## src/rtl/ppu_pkg.sv

```systemverilog
// ppu_pkg: shared posit-unit types, special-case codes and width-generic constants
package ppu_pkg;
  localparam int MAX_N = 64;
  typedef enum logic [1:0] {ADD, SUB, MUL, DIV} operation_e;
  typedef enum logic [1:0] {SP_NORMAL, SP_ZERO, SP_NAR} special_e;
  function automatic logic [MAX_N-1:0] ppu_nar(input int n);
    return MAX_N'(1) << (n - 1);
  endfunction
  function automatic logic [MAX_N-1:0] maxpos(input int n);
    return (MAX_N'(1) << (n - 1)) - MAX_N'(1);
  endfunction
endpackage

```

## src/rtl/sign_applier_if.sv

```systemverilog
// sign_applier_if: magnitude-in / signed-posit-out valid/ready bundle
interface sign_applier_if #(parameter int N = 16);
  import ppu_pkg::*;
  logic in_valid_i;
  logic in_ready_o;
  logic sign_i;
  logic [N-1:0] mag_i;
  logic is_zero_i;
  logic is_nar_i;
  operation_e op_i;
  logic out_valid_o;
  logic out_ready_i;
  logic [N-1:0] posit_o;
  operation_e op_o;
  logic sat_o;
  modport master(
    output in_valid_i, sign_i, mag_i, is_zero_i, is_nar_i, op_i, out_ready_i,
    input in_ready_o, out_valid_o, posit_o, op_o, sat_o
  );
  modport slave(
    input in_valid_i, sign_i, mag_i, is_zero_i, is_nar_i, op_i, out_ready_i,
    output in_ready_o, out_valid_o, posit_o, op_o, sat_o
  );
endinterface

```

## src/rtl/pipe_stage.sv

```systemverilog
// pipe_stage: one valid/ready register slice with a generic payload type
module pipe_stage #(
  parameter type T = logic
) (
  input  logic clk_i,
  input  logic rst_i,
  input  logic in_valid,
  output logic in_ready,
  input  T     in_data,
  output logic out_valid,
  input  logic out_ready,
  output T     out_data
);
  assign in_ready = !out_valid || out_ready;
  always_ff @(posedge clk_i or posedge rst_i)
    if (rst_i) begin
      out_valid <= 1'b0;
      out_data <= '0;
    end else if (in_ready) begin
      out_valid <= in_valid;
      if (in_valid) out_data <= in_data;
    end
endmodule

```

## src/rtl/sign_applier.sv

```systemverilog
// sign_applier: resolves NaR/zero/saturation and applies the result sign
// over a two-slice valid/ready pipeline.
module sign_applier
  import ppu_pkg::*;
#(
  parameter int N = 16
) (
  input logic clk_i,
  input logic rst_i,
  sign_applier_if.slave bus
);
  localparam logic [MAX_N-1:0] NAR_W = ppu_nar(N);
  localparam logic [MAX_N-1:0] MAX_W = maxpos(N);
  localparam logic [N-1:0] NAR = NAR_W[N-1:0];
  localparam logic [N-1:0] MAXP = MAX_W[N-1:0];
  typedef struct packed {
    logic neg;
    logic [N-1:0] mag;
    special_e sp;
    logic sat;
    operation_e op;
  } s1_t;
  typedef struct packed {
    logic [N-1:0] posit;
    logic sat;
    operation_e op;
  } s2_t;
  s1_t s1_d, s1_q;
  s2_t s2_d, s2_q;
  special_e sp_c;
  logic sat_c, s1_valid, s1_ready;
  logic [N-1:0] signed_mag;
  // NaR outranks zero, which outranks the out-of-range clamp
  assign sp_c = bus.is_nar_i ? SP_NAR : bus.is_zero_i ? SP_ZERO : SP_NORMAL;
  assign sat_c = sp_c == SP_NORMAL && bus.mag_i[N-1];
  assign s1_d = '{neg: bus.sign_i, mag: sat_c ? MAXP : bus.mag_i, sp: sp_c, sat: sat_c, op: bus.op_i};
  pipe_stage #(.T(s1_t)) u_s1 (
    .clk_i(clk_i),
    .rst_i(rst_i),
    .in_valid(bus.in_valid_i),
    .in_ready(bus.in_ready_o),
    .in_data(s1_d),
    .out_valid(s1_valid),
    .out_ready(s1_ready),
    .out_data(s1_q)
  );
  assign signed_mag = s1_q.neg ? -s1_q.mag : s1_q.mag;
  assign s2_d = '{
    posit: s1_q.sp == SP_NAR ? NAR : s1_q.sp == SP_ZERO ? {N{1'b0}} : signed_mag,
    sat: s1_q.sat,
    op: s1_q.op
  };
  pipe_stage #(.T(s2_t)) u_s2 (
    .clk_i(clk_i),
    .rst_i(rst_i),
    .in_valid(s1_valid),
    .in_ready(s1_ready),
    .in_data(s2_d),
    .out_valid(bus.out_valid_o),
    .out_ready(bus.out_ready_i),
    .out_data(s2_q)
  );
  assign bus.posit_o = s2_q.posit;
  assign bus.sat_o = s2_q.sat;
  assign bus.op_o = s2_q.op;
endmodule

```

## src/flat_wrapper.sv

```systemverilog
// flat-port wrapper written by rule: the top's interface ports become plain ports
module sign_applier_flat import ppu_pkg::*;
#(
  parameter int N = 16
)
  (clk_i, rst_i, bus_in_valid_i, bus_sign_i, bus_mag_i, bus_is_zero_i, bus_is_nar_i, bus_op_i, bus_out_ready_i, bus_in_ready_o, bus_out_valid_o, bus_posit_o, bus_op_o, bus_sat_o);
  sign_applier_if #(.N(N)) bus_i ();
  input logic clk_i;
  input logic rst_i;
  input wire logic [$bits(bus_i.in_valid_i)-1:0] bus_in_valid_i;
  input wire logic [$bits(bus_i.sign_i)-1:0] bus_sign_i;
  input wire logic [$bits(bus_i.mag_i)-1:0] bus_mag_i;
  input wire logic [$bits(bus_i.is_zero_i)-1:0] bus_is_zero_i;
  input wire logic [$bits(bus_i.is_nar_i)-1:0] bus_is_nar_i;
  input wire logic [$bits(bus_i.op_i)-1:0] bus_op_i;
  input wire logic [$bits(bus_i.out_ready_i)-1:0] bus_out_ready_i;
  output wire logic [$bits(bus_i.in_ready_o)-1:0] bus_in_ready_o;
  output wire logic [$bits(bus_i.out_valid_o)-1:0] bus_out_valid_o;
  output wire logic [$bits(bus_i.posit_o)-1:0] bus_posit_o;
  output wire logic [$bits(bus_i.op_o)-1:0] bus_op_o;
  output wire logic [$bits(bus_i.sat_o)-1:0] bus_sat_o;
  assign bus_i.in_valid_i = bus_in_valid_i;
  assign bus_i.sign_i = bus_sign_i;
  assign bus_i.mag_i = bus_mag_i;
  assign bus_i.is_zero_i = bus_is_zero_i;
  assign bus_i.is_nar_i = bus_is_nar_i;
  assign bus_i.op_i = bus_op_i;
  assign bus_i.out_ready_i = bus_out_ready_i;
  assign bus_in_ready_o = bus_i.in_ready_o;
  assign bus_out_valid_o = bus_i.out_valid_o;
  assign bus_posit_o = bus_i.posit_o;
  assign bus_op_o = bus_i.op_o;
  assign bus_sat_o = bus_i.sat_o;
  sign_applier #(.N(N)) u_core (.clk_i(clk_i), .rst_i(rst_i), .bus(bus_i));
endmodule
```

## config.mk

```make
export PLATFORM = asap7
export DESIGN_NAME = sign_applier_flat
export DESIGN_NICKNAME = d
export VERILOG_FILES = /design/src/rtl/ppu_pkg.sv /design/src/rtl/sign_applier_if.sv /design/src/rtl/pipe_stage.sv /design/src/rtl/sign_applier.sv /design/src/flat_wrapper.sv
export SDC_FILE = /design/constraint.sdc
export NUM_CORES = 1
export LEC_CHECK = 0
export BUFFER_PORTS_ARGS = -buffer_cell BUFx2_ASAP7_75t_R
export CORE_ASPECT_RATIO = 0.5
export CORE_MARGIN = 2
export CORE_UTILIZATION = 50
export CORNER = BC
export DETAILED_ROUTE_END_ITERATION = 7
export PLACE_DENSITY = 0.81
export SLEW_MARGIN = 20
export SYNTH_ARGS = -nofsm -noshare
export SYNTH_HDL_FRONTEND = slang
export SYNTH_HIERARCHICAL = 1
export SYNTH_MINIMUM_KEEP_SIZE = 0
export SYNTH_SLANG_ARGS = --single-unit
```

## constraint.sdc

```tcl
# times in ps, capacitances in fF
create_clock -name clk_i -period 240 [get_ports clk_i]
set_input_delay 24 -clock clk_i [delete_from_list [all_inputs] [get_ports clk_i]]
set_output_delay 24 -clock clk_i [all_outputs]
set_load 2 [all_outputs]
```

After elaboration in Yosys (flattened, before gate mapping)
Cells that the tools add are included.
Operators by class
  reduce and logical (&&, ||, !) cells: 8
  add/subtract/negate cells: 1
  mux-type cells: 6
  equality and inequality tests: 2
Operator list (number)
  2-to-1 mux 16 bit: 4
  negator 16 bit: 1
  AND reduction 2 bit: 2
  == test 2 x 1 -> 1 bit, second input constant: 1
  == test 2 bit, second input constant: 1
  logical NOT 1 bit: 2
  logical NOT 2 bit: 1
  logical OR 1 bit: 2
  2-to-1 mux 2 bit: 1
  logical AND 1 bit: 1
  2-to-1 mux 1 bit: 1
Storage, ports and cells
  bits in registers: 43
  word-level logic and storage cells: 27

Longest topological paths before layout
Gate-level depths: netlist (run 1).
  word-level depth: 5
  depth in mapped cells: 7

Modules after synthesis
Netlist (run 1), hierarchy kept.
Modules (own cells, without submodules)
  pipe_stage (u_core.u_s1): times used 1, area an instance 14.784 um^2, cells an instance 100
  pipe_stage (u_core.u_s2): times used 1, area an instance 13.078 um^2, cells an instance 88
  sign_applier: times used 1, area an instance 8.544 um^2, cells an instance 83

Least setup slack after synthesis (run 1)
No wires, ideal clock.
  path type: flip-flop to flip-flop
  start point: register u_core/u_s1/out_data[8] (netlist bit)
  end point: register u_core/u_s2/out_data[18] (netlist bit)
  path buffers: 0
  arrival time: 206.9 ps
  clock period less this slack: 221.6 ps
  library setup time: 14.6 ps
  stages on the path, launching flop included: 8
  slack: 18.4 ps
  cells stage by stage: DFFASRHQNx1 INVx1 OR5x1 OR5x1 OA21x2 XOR2x2 MAJx2 OA21x2
RTL lines
  from (decl): RTL line pipe_stage.sv:12  | output T out_data
  from (signal assigned): RTL line pipe_stage.sv:21  | if (in_valid) out_data <= in_data;
  to (signal assigned): RTL line pipe_stage.sv:21
  to (decl): RTL line pipe_stage.sv:12

==> impl_results.md, run 1 <==
- Starting density of the core: 53.6%
- Clk sinks: 43
- Die height: 10.0 um
- RR Endpoint: u_core/u_s2/out_data[18]$_DFFE_PP0P_
- Min Tclk post-route: 224 ps
- Critical path data required time: 269 ps
- Cell accounting for the most synthesized area: DFFASRHQNx1
- Netlist cell types: 23
- GRT overflow: 0
- Drt wl/cell: 1.57 um
- Router iterations before antenna repair: 2
- Layout cell share with drive strength beyond 1: 43.4%
- Syn Inst Count: 271
- Sequential share of the synthesized area: 44.8%
- Max-slew violations: 0
- Starting DRC count in detailed routing: 70
- Final Cycle Share: 93.4%
- Synth warn: 35
- Kind of end point of the critical path: register
- Setup ws final: 15.7 ps
- Fmax: 4460 MHz
- M2 Use GR: 12.6%
- R2r setup slk: 16 ps
- Max clock buf depth: 2
- Worst R2R Start: u_core/u_s1/out_data[6]$_DFFE_PP0P_
- Worst-skew pair later-pin latency: 43 ps
- Fin Setup TNS: 0 ps
- Routed wire length: 633 um
- M4 Usage GRT: 1.90%
- Gr busiest metal: M2
- RSZ-0062 raised after global routing: false
- Min-delay worst type: primary input to register
- First-pass GRT wire length: 1070 um
- DR vias/cell: 5.79
- Most frequent cells in the layout: 51 x OA21x2, 51 x INVx1, 50 x BUFx2, 44 x NAND2x1
- Drc violations: 0
- Chip width: 16.1 um
- Area of the core: 68.0 sq um
- Area grow syn2layout: 18.5%
- Via Count: 2,338
- R2R depth: 7
- Setup violators final: 0
- Worst Tran Pin Value: 139 ps
- Syn Area/Cell: 0.134 sq um
- Vias in the first global route: 2,242
- Critical path class: register to register
- Outcome: finished clean
- Place WS: 19.7 ps
- Pin count of the biggest net entering global routing: 45
- Cell area after synthesis: 36.4 sq um
- Die Area: 161 sq um
- P per Cell Area: 20,500 nW/um^2
- Setup bufs post-CTS: 0
- Gr usage total: 4.98%
- Root Buffer: BUFx4
- Skew final: 3.08 ps
- DRT antenna net count: 0
- Max IR drop VDD: 5730 uV
- Yosys reg bits: 43
- Share of the synthesized area in the top cell type: 44.8%
- Buffers on Ports: 45
- Row count: 21
- Synth top area cells: DFFASRHQNx1 45%, OA21x2 14%, NAND2x1 11%, INVx1 6.1%, XNOR2x2 5.7%
- Dpl hpwl: 505 um
- Worst-path clk slew: 19 ps
- H-tree Lvls: 2
- Worst Setup EP: u_core/u_s2/out_data[18]$_DFFE_PP0P_
- Cts bufs inserted: 5
- Maxcap violations: 0
- Nets@finish: 386
- P_leak: 23.0 nW
- Headroom to the max-slew limit: 56.7%
- Crit path launch: u_core/u_s1/out_data[6]$_DFFE_PP0P_
- CTS tree: done
- # diodes: 0
- Worst-path maximum fanout: 4
- Startpoint types: register
- Arr. time, crit path: 254 ps
- Placer congestion estimate: 0.539
- M3 Use GR: 8.09%
- Io pins: 46
- Fin. Hold Viols: 0
[critical path, cell delays in order (launching register included)]
cell and delay, ps:
DFFASRHQNx1 47, INVx1 16, OR5x1 34, OR5x1 38, OA21x2 20, XOR2x2 24
MAJx2 16, OA21x2 15
[routing by layer]
| metal | wire length (um) | vias to the layer above |
|---|---|---|
| M1 | - | 954 |
| M2 | 284 | 1238 |
| M3 | 259 | 121 |
| M4 | 62 | 25 |
| M5 | 26 | 0 |
| M6 | 0 | 0 |
| M7 | 0 | - |
[layout make-up]
cell class                 count  area, sq um
clock inverter                 1       0.0729
tie                           43         1.88
multi-input combinational    164         16.5
inverter                      51         2.23
timing repair buffer          53         4.02
tap                           42         1.22
sequential                    43         16.3
clock buffer                   7        0.919
fill                         368         24.8
[where the power goes]
part,internal (mW),leakage (nW),switching (mW)
clock,0.0988,0.810,0.0867
sequential,0.311,5.23,0.0407
combinational,0.186,16.9,0.162
total,0.596,23.0,0.290
[sequential cells by signal, summed over array words and instances, names as in the netlist]
register               flops
u_core/u_s2/out_valid      1
u_core/u_s1/out_valid      1
u_core/u_s2/out_data      19
u_core/u_s1/out_data      22
[synth_stat cells]
master,instances
NAND2x1,44
BUFx3,2
BUFx2,4
AND2x2,6
BUFx4f,1
OR4x2,1
OAI21x1,2
NOR2x1,15
TIEHIx1,2
MAJx2,1
OR2x2,20
OR3x4,1
DFFASRHQNx1,43
OR3x1,3
INVx1,51
OA21x2,51
XOR2x2,3
AND3x1,1
BUFx6f,3
OR4x1,1
BUFx12f,1
XNOR2x2,13
OR5x1,2
[how the worst min path moves through the flow]
stage / from / cells after the start / slack (ps) / to
after floorplan: bus_in_valid_i / 2 / 24 / u_core/u_s1/out_valid$_DFFE_PP0P_
after global placement: bus_in_valid_i / 3 / 38 / u_core/u_s1/out_valid$_DFFE_PP0P_
after detailed placement: bus_in_valid_i / 3 / 39 / u_core/u_s1/out_valid$_DFFE_PP0P_
after CTS: bus_out_ready_i / 3 / 0.9 / u_core/u_s2/out_valid$_DFFE_PP0P_
after global routing: bus_out_ready_i / 3 / 1 / u_core/u_s2/out_valid$_DFFE_PP0P_
final: bus_out_ready_i / 3 / 2 / u_core/u_s2/out_valid$_DFFE_PP0P_
[kinds of logic after synthesis]
family / count (synthesis) / synth area share (%)
flops: 43 / 44.8
xor+xnor: 16 / 7.05
simple gates: 94 / 23.0
compound gates: 53 / 14.9
other cells: 2 / 0.240
buf+inv: 62 / 9.65
fa+ha+maj: 1 / 0.360
[timing repair]
item                      CTS  global route
hold buffers                5             0
hold endpoints to repair    5             0
gates resized for setup     0             0
[stage by stage]
stage	cell area (sq um)	std cells	utilization, %	power (mW)	hold slack, ps
5_1_grt	43.2	404	63.5	0.917	1.30
3_3_place_gp	41.8	391	61.5	0.703	38.4
6_report	43.2	404	63.5	0.886	1.86
3_5_place_dp	41.8	391	61.5	0.708	38.5
4_1_cts	43.2	404	63.5	0.892	0.869
2_1_floorplan	38.2	312	-	0.644	23.9
Power figures use the tool's default switching activity.
==> run 2, diff against run 1 <==
- SETUP_SLACK_MARGIN: default -> 30.0
==> run 2 against run 1 <==
Against the previous run:
- routed wire length grew 3.2%
- critical endpoint is now u_core/u_s2/out_data[12]$_DFFE_PP0P_
- largest power group is now combinational logic
- register-to-register slack better by 7 ps
- first-iteration DRC count increased by 54%
- fmax increased by 3.2%
- critical path type unchanged
==> impl_results.md, run 2 (same netlist as run 1, synthesis figures left out) <==
- Tot Pwr: 0.894 mW (was 0.886 mW)
- DR vias/cell: 5.76 (was 5.79)
- Max reg flops: 22 (unchanged)
- Placer congestion estimate: 0.556 (was 0.539)
- Die Area: 161 sq um (unchanged)
- Top cell by count, worst path: OA21x2
- Router iterations before antenna repair: 4 (was 2)
- Crit-path cells: INVx2 -> OR5x1 -> BUFx3 -> OR3x4 -> OA21x2 -> XNOR2x2 -> NOR2x1 -> OA21x2 (was INVx1 -> OR5x1 -> OR5x1 -> OA21x2 -> XOR2x2 -> MAJx2 -> OA21x2)
- Area of the multi-input gates: 16.5 sq um (unchanged)
- M4 Usage GRT: 2.11% (was 1.90%)
- Reg with most FFs: u_core/u_s1/out_data (unchanged)
- CP max-delay cell: DFFASRHQNx1 (unchanged)
- P_leak: 23.9 nW (was 23.0 nW)
- Buf/Inv on CP: 2 (was 1)
- Most frequent cells in the layout: 51 x BUFx2, 51 x OA21x2, 45 x INVx1, 44 x NAND2x1 (was 51 x OA21x2, 51 x INVx1, 50 x BUFx2, 44 x NAND2x1)
- M3 Use GR: 8.69% (was 8.09%)
- Drc violations: 0 (unchanged)
- P per Cell Area: 20,200 nW/um^2 (was 20,500 nW/um^2)
- Clk pwr share: 19.8% (was 21.0%)
- Buffers on Ports: 45 (unchanged)
- Crit path launch: u_core/u_s1/out_data[6]$_DFFE_PP0P_ (unchanged)
- Chip width: 16.1 um (unchanged)
- Critical path data required time: 269 ps (about the same)
- Sequential cell area: 16.3 sq um (unchanged)
- FILL cells: 333 (was 368)
- Arr. time, crit path: 246 ps (was 254 ps)
- Gr usage total: 5.02% (was 4.98%)
- # diodes: 0 (unchanged)
- Cts bufs inserted: 5 (unchanged)
- Largest regs: u_core/u_s1/out_data: 22 flops, u_core/u_s2/out_data: 19 flops (unchanged)
- Final Cell Area: 44.1 sq um (was 43.2 sq um)
- Logic pwr share: 40.7% (was 39.3%)
- Kind of end point of the critical path: register (unchanged)
- Min Tclk post-route: 217 ps (was 224 ps)
- Area grow syn2layout: 21.3% (was 18.5%)
- Headroom to the max-slew limit: 54.8% (was 56.7%)
- H-tree Lvls: 2 (unchanged)
- Worst Tran Pin Value: 145 ps (was 139 ps)
- Skew final: 2.66 ps (was 3.08 ps)
- Sw Share: 32.8% (was 32.7%)
- Max clock buf depth: 2 (unchanged)
- Startpoint types: register (unchanged)
- Min-delay worst type: primary input to register (unchanged)
- GRT overflow: 0 (unchanged)
- DRT antenna net count: 0 (unchanged)
- Die height: 10.0 um (unchanged)
- Worst R2R Start: u_core/u_s1/out_data[6]$_DFFE_PP0P_ (unchanged)
- Outcome: finished clean (unchanged)
- Gr busiest metal: M2 (unchanged)
- Max-slew violations: 0 (unchanged)
- P_sw: 0.293 mW (was 0.290 mW)
- Fmax: 4600 MHz (was 4460 MHz)
- Row count: 21 (unchanged)
- Clk sinks: 43 (unchanged)
- Fin. Hold Viols: 0 (unchanged)
- Reg power frac: 39.4% (was 39.8%)
- Worst-path maximum fanout: 4 (unchanged)
- Routed wire length: 653 um (was 633 um)
- Dpl hpwl: 503 um (was 505 um)
- Nets@finish: 397 (was 386)
- Area of the core: 68.0 sq um (unchanged)
- Via Count: 2,392 (was 2,338)
- Starting DRC count in detailed routing: 108 (was 70)
- CTS tree: done (unchanged)
- HP Start: bus_out_ready_i (unchanged)
- Area post-placement: 41.7 sq um (was 41.8 sq um)
- RSZ-0062 raised after global routing: true (was false)
- Critical path class: register to register (unchanged)
- Layout cell share with drive strength beyond 1: 46.6% (was 43.4%)
- Final Cycle Share: 90.6% (was 93.4%)
- Io pins: 46 (unchanged)
- Pin count of the biggest net entering global routing: 45 (unchanged)
- Drt wl/cell: 1.57 um (about the same)
- Starting density of the core: 53.6% (unchanged)
- Setup violators final: 0 (unchanged)
- Maxcap violations: 0 (unchanged)
- Worst-path clk slew: 18 ps (was 19 ps)
- Int Pwr: 0.601 mW (was 0.596 mW)
- Fin Setup TNS: 0 ps (unchanged)
- Root Buffer: BUFx4 (unchanged)
- First-pass GRT wire length: 1080 um (was 1070 um)
- Max incr delay on CP: 47 ps (about the same)
- CP top delay family: simple AND/OR/NAND/NOR gates (unchanged)
- Worst-skew pair later-pin latency: 42 ps (was 43 ps)
- Vias in the first global route: 2,258 (was 2,242)
- M2 Use GR: 12.0% (was 12.6%)
- Max IR drop VDD: 6100 uV (was 5730 uV)
[run 2: cell types whose count changed in the layout (fill, tap and decap cells not counted), sizes merged]
cell  delta
BUF     +12
INV      -1
[run 2: stage by stage]
stage / util (%) / hold WS (ps) / cells / setup slack (ps)
floorplan: - / 23.9 / 312 / 23.6
global placement: 61.4 / 38.3 / 390 / 19.9
detailed placement: 61.4 / 39.6 / 390 / 16.0
CTS: 64.7 / 0.752 / 413 / 24.0
global route: 65.0 / 1.85 / 415 / 17.3
finish: 65.0 / 1.47 / 415 / 22.7
[run 2: final cells by class]
type | instances | share of cell area, %
tie | 43 | 4.26
tap | 42 | 2.77
clock buffer | 8 | 2.11
sequential | 43 | 36.9
timing repair buffer | 64 | 11.3
inverter | 51 | 5.25
multi-input combinational | 164 | 37.4
[run 2: power groups by stage]
stage	registers, mW	logic (mW)	clock network [mW]
6_report	0.353	0.364	0.177
5_1_grt	0.356	0.382	0.187
4_1_cts	0.353	0.366	0.179
3_5_place_dp	0.359	0.350	0
3_3_place_gp	0.358	0.346	0
2_1_floorplan	0.354	0.291	0
[run 2: final timing paths]
check | slack [ps] | to | cells past startpoint
worst max-delay path | 23 | u_core/u_s2/out_data[12]$_DFFE_PP0P_ | 8
worst min-delay path | 1 | u_core/u_s2/out_valid$_DFFE_PP0P_ | 3
worst max register to register | 23 | u_core/u_s2/out_data[12]$_DFFE_PP0P_ | 8
worst min register to register | 49 | u_core/u_s2/out_data[13]$_DFFE_PP0P_ | 2
max in group asynchronous | 199 | u_core/u_s1/out_valid$_DFFE_PP0P_ | 2
min in group asynchronous | 9 | u_core/u_s2/out_data[2]$_DFFE_PP0P_ | 2
[run 2: repair_timing]
item	in CTS	in global routing
setup buffers	10	2
gates resized for setup	3	2
hold buffers	5	0
cloned	0	0
hold endpoints to repair	5	0
setup endpoints to repair	8	7
pin swaps	3	2
[run 2: metal layers]
metal  wire, um  vias up
M7            0        -
M6            0        0
M5           26        0
M4           66       25
M3          271      136
M2          288     1255
M1            -      976
[run 2: worst min-delay path: cells and delay by family]
| kind | cells | cell delay (ps) |
|---|---|---|
| AND/OR/NAND/NOR | 2 | 21 |
| buffers and inverters | 1 | 11 |
==> run 3, diff against run 2 <==
- CELL_PAD_IN_SITES_DETAIL_PLACEMENT: default -> 1
- CELL_PAD_IN_SITES_GLOBAL_PLACEMENT: default -> 2
- CORE_UTILIZATION: 50 -> 37
- CTS_CLUSTER_SIZE: default -> 12
- PLACE_DENSITY: 0.81 -> 0.89
==> run 3 against run 2 <==
Against the previous run:
- final cell count rose by 3.6%
- critical path type unchanged
- clock-buffer cell count fell by 2
- sequential share of layout area fell by 0.56 points
- global-route usage fell by 0.61 points
- via count rose by 1.3%
- register-to-register slack barely moved
- critical path depth did not move
- clock power fell by 23%
==> impl_results.md, run 3 (same netlist as run 1, synthesis figures left out) <==
- CP max-delay cell: DFFASRHQNx1 (unchanged)
- Worst Tran Pin Value: 147 ps (was 145 ps)
- Die Area: 199 sq um (was 161 sq um)
- Area grow syn2layout: 23.1% (was 21.3%)
- CP top delay family: simple AND/OR/NAND/NOR gates (unchanged)
- Worst-path maximum fanout: 4 (unchanged)
- Critical path class: register to register (unchanged)
- Skew final: 1.99 ps (was 2.66 ps)
- Layout cell share with drive strength beyond 1: 47.9% (was 46.6%)
- RSZ-0062 raised after global routing: true (unchanged)
- FILL cells: 666 (was 333)
- Maxcap violations: 0 (unchanged)
- Final std cells w/o fill: 430 (was 415)
- Arr. time, crit path: 247 ps (was 246 ps)
- Outcome: finished clean (unchanged)
- Wl on M2: 337 um (was 288 um)
- Fin. Hold Viols: 0 (unchanged)
- DRT antenna net count: 0 (unchanged)
- # diodes: 0 (unchanged)
- Max-slew violations: 0 (unchanged)
- CTS tree: done (unchanged)
- Sequential cell area: 16.3 sq um (unchanged)
- Pin count of the biggest net entering global routing: 40 (was 45)
- M4 WL: 51 um (was 66 um)
- Most frequent cells in the layout: 51 x BUFx2, 51 x OA21x2, 44 x NAND2x1, 44 x INVx1 (was 51 x BUFx2, 51 x OA21x2, 45 x INVx1, 44 x NAND2x1)
- Worst-path clk slew: 17 ps (was 18 ps)
- Dpl hpwl: 569 um (was 503 um)
- Row count: 25 (was 21)
- Min Tclk post-route: 218 ps (was 217 ps)
- Placed cells: 399 (was 390)
- Nets@finish: 406 (was 397)
- GRT overflow: 0 (unchanged)
- Root Buffer: BUFx4 (unchanged)
- Drt wl/cell: 1.69 um (was 1.57 um)
- Setup violators final: 0 (unchanged)
- Reg with most FFs: u_core/u_s1/out_data (unchanged)
- Chip width: 18.0 um (was 16.1 um)
- Buf/Inv on CP: 2 (unchanged)
- Max incr delay on CP: 48 ps (was 47 ps)
- Fin Setup TNS: 0 ps (unchanged)
- M3 wire len: 306 um (was 271 um)
- First-pass GRT wire length: 1160 um (was 1080 um)
- Largest regs: u_core/u_s1/out_data: 22 flops, u_core/u_s2/out_data: 19 flops (unchanged)
- DR vias/cell: 5.64 (was 5.76)
- Area of the multi-input gates: 16.5 sq um (unchanged)
- Max IR drop VDD: 3630 uV (was 6100 uV)
- Starting density of the core: 38.7% (was 53.6%)
- P per Cell Area: 19,400 nW/um^2 (was 20,200 nW/um^2)
- Worst-skew pair later-pin latency: 41 ps (was 42 ps)
- Final Cycle Share: 90.8% (was 90.6%)
- Router iterations before antenna repair: 3 (was 4)
- Via Count: 2,424 (was 2,392)
- Gr usage total: 4.42% (was 5.02%)
- Min-delay worst type: primary input to register (unchanged)
- Kind of end point of the critical path: register (unchanged)
- Drc violations: 0 (unchanged)
- Cts bufs inserted: 5 (unchanged)
- Clk sinks: 43 (unchanged)
- P_leak: 24.2 nW (was 23.9 nW)
- Critical path data required time: 269 ps (about the same)
- Routed wire length: 726 um (was 653 um)
- Starting DRC count in detailed routing: 46 (was 108)
- Placer congestion estimate: 0.534 (was 0.556)
- Area of the core: 94.0 sq um (was 68.0 sq um)
- Max clock buf depth: 2 (unchanged)
- Io pins: 46 (unchanged)
- Die height: 11.0 um (was 10.0 um)
- H-tree Lvls: 2 (unchanged)
- Vias in the first global route: 2,378 (was 2,258)
- Buffers on Ports: 45 (unchanged)
- Crit-path cells: INVx2 -> OR5x1 -> BUFx3 -> OR3x4 -> OA21x2 -> XNOR2x2 -> NOR2x1 -> OA21x2 (unchanged)
- Fmax: 4590 MHz (was 4600 MHz)
- Headroom to the max-slew limit: 54.1% (was 54.8%)
- Startpoint types: register (unchanged)
- Top cell by count, worst path: OA21x2 (unchanged)
- Max reg flops: 22 (unchanged)
run 3: per-stage QoR:
step           setup WS, ps  hold slack [ps]  utilization, %  total power [mW]  instance area, sq um
2_1_floorplan          23.6             23.9               -             0.644                  38.2
3_3_place_gp           19.0             38.5            44.7             0.709                  42.0
3_5_place_dp           15.1             39.2            44.7             0.714                  42.0
4_1_cts                23.2             1.47            46.4             0.858                  43.6
5_1_grt                17.2             1.34            47.7             0.903                  44.8
6_report               22.1             2.25            47.7             0.869                  44.8
run 3: layer usage:
layer | vias to the layer above | track usage [%] | share of wire (%)
M4 | 29 | 1.73 | 7.0
M2 | 1316 | 10.8 | 46
M6 | 0 | 0 | 0
M5 | 0 | 1.52 | 4.3
M3 | 87 | 7.64 | 42
M7 | - | 0 | 0
M1 | 992 | - | -
run 3: worst paths after layout:
kind	startpoint	slack, ps	cells after the start	endpoint
setup / recovery	u_core/u_s1/out_data[7]$_DFFE_PP0P_	22	8	u_core/u_s2/out_data[11]$_DFFE_PP0P_
hold / removal	bus_out_ready_i	2	3	u_core/u_s2/out_valid$_DFFE_PP0P_
setup reg to reg	u_core/u_s1/out_data[7]$_DFFE_PP0P_	22	8	u_core/u_s2/out_data[11]$_DFFE_PP0P_
hold reg to reg	u_core/u_s1/out_data[19]$_DFFE_PP0P_	49	2	u_core/u_s1/out_data[19]$_DFFE_PP0P_
max in group asynchronous	rst_i	197	2	u_core/u_s1/out_data[15]$_DFFE_PP0P_
min in group asynchronous	rst_i	9	2	u_core/u_s2/out_data[0]$_DFFE_PP0P_
run 3: worst register-to-register path, delay by kind of cell, from the launching register on:
| family | cells | stage delay [ps] |
|---|---|---|
| buffers and inverters | 2 | 27 |
| DFF | 1 | 48 |
| xor gates and xnor gates | 1 | 19 |
| and+or+nand+nor | 3 | 75 |
| AOI/OAI and AO/OA | 2 | 36 |
run 3: timing repair:
item	4_1_cts	5_1_grt
hold buffers	5	0
gates resized for setup	2	4
pin swaps	4	2
setup buffers	7	13
endpoints found under the hold margin	5	0
endpoints found under the setup margin	9	9
run 3: power by group:
group / internal (mW) / switching [mW] / leakage (nW)
clock: 0.0556 / 0.0809 / 0.424
combinational: 0.207 / 0.172 / 18.5
sequential: 0.312 / 0.0414 / 5.23
total: 0.574 / 0.294 / 24.2
run 3: final cells by class:
class / count / share of cell area [%]
well taps: 50 / 3.25
clock buffers: 6 / 1.30
inverters: 51 / 5.20
tie cells: 43 / 4.20
multi-input cells: 164 / 36.8
repair buffers: 73 / 12.9
flip-flops and latches: 43 / 36.4
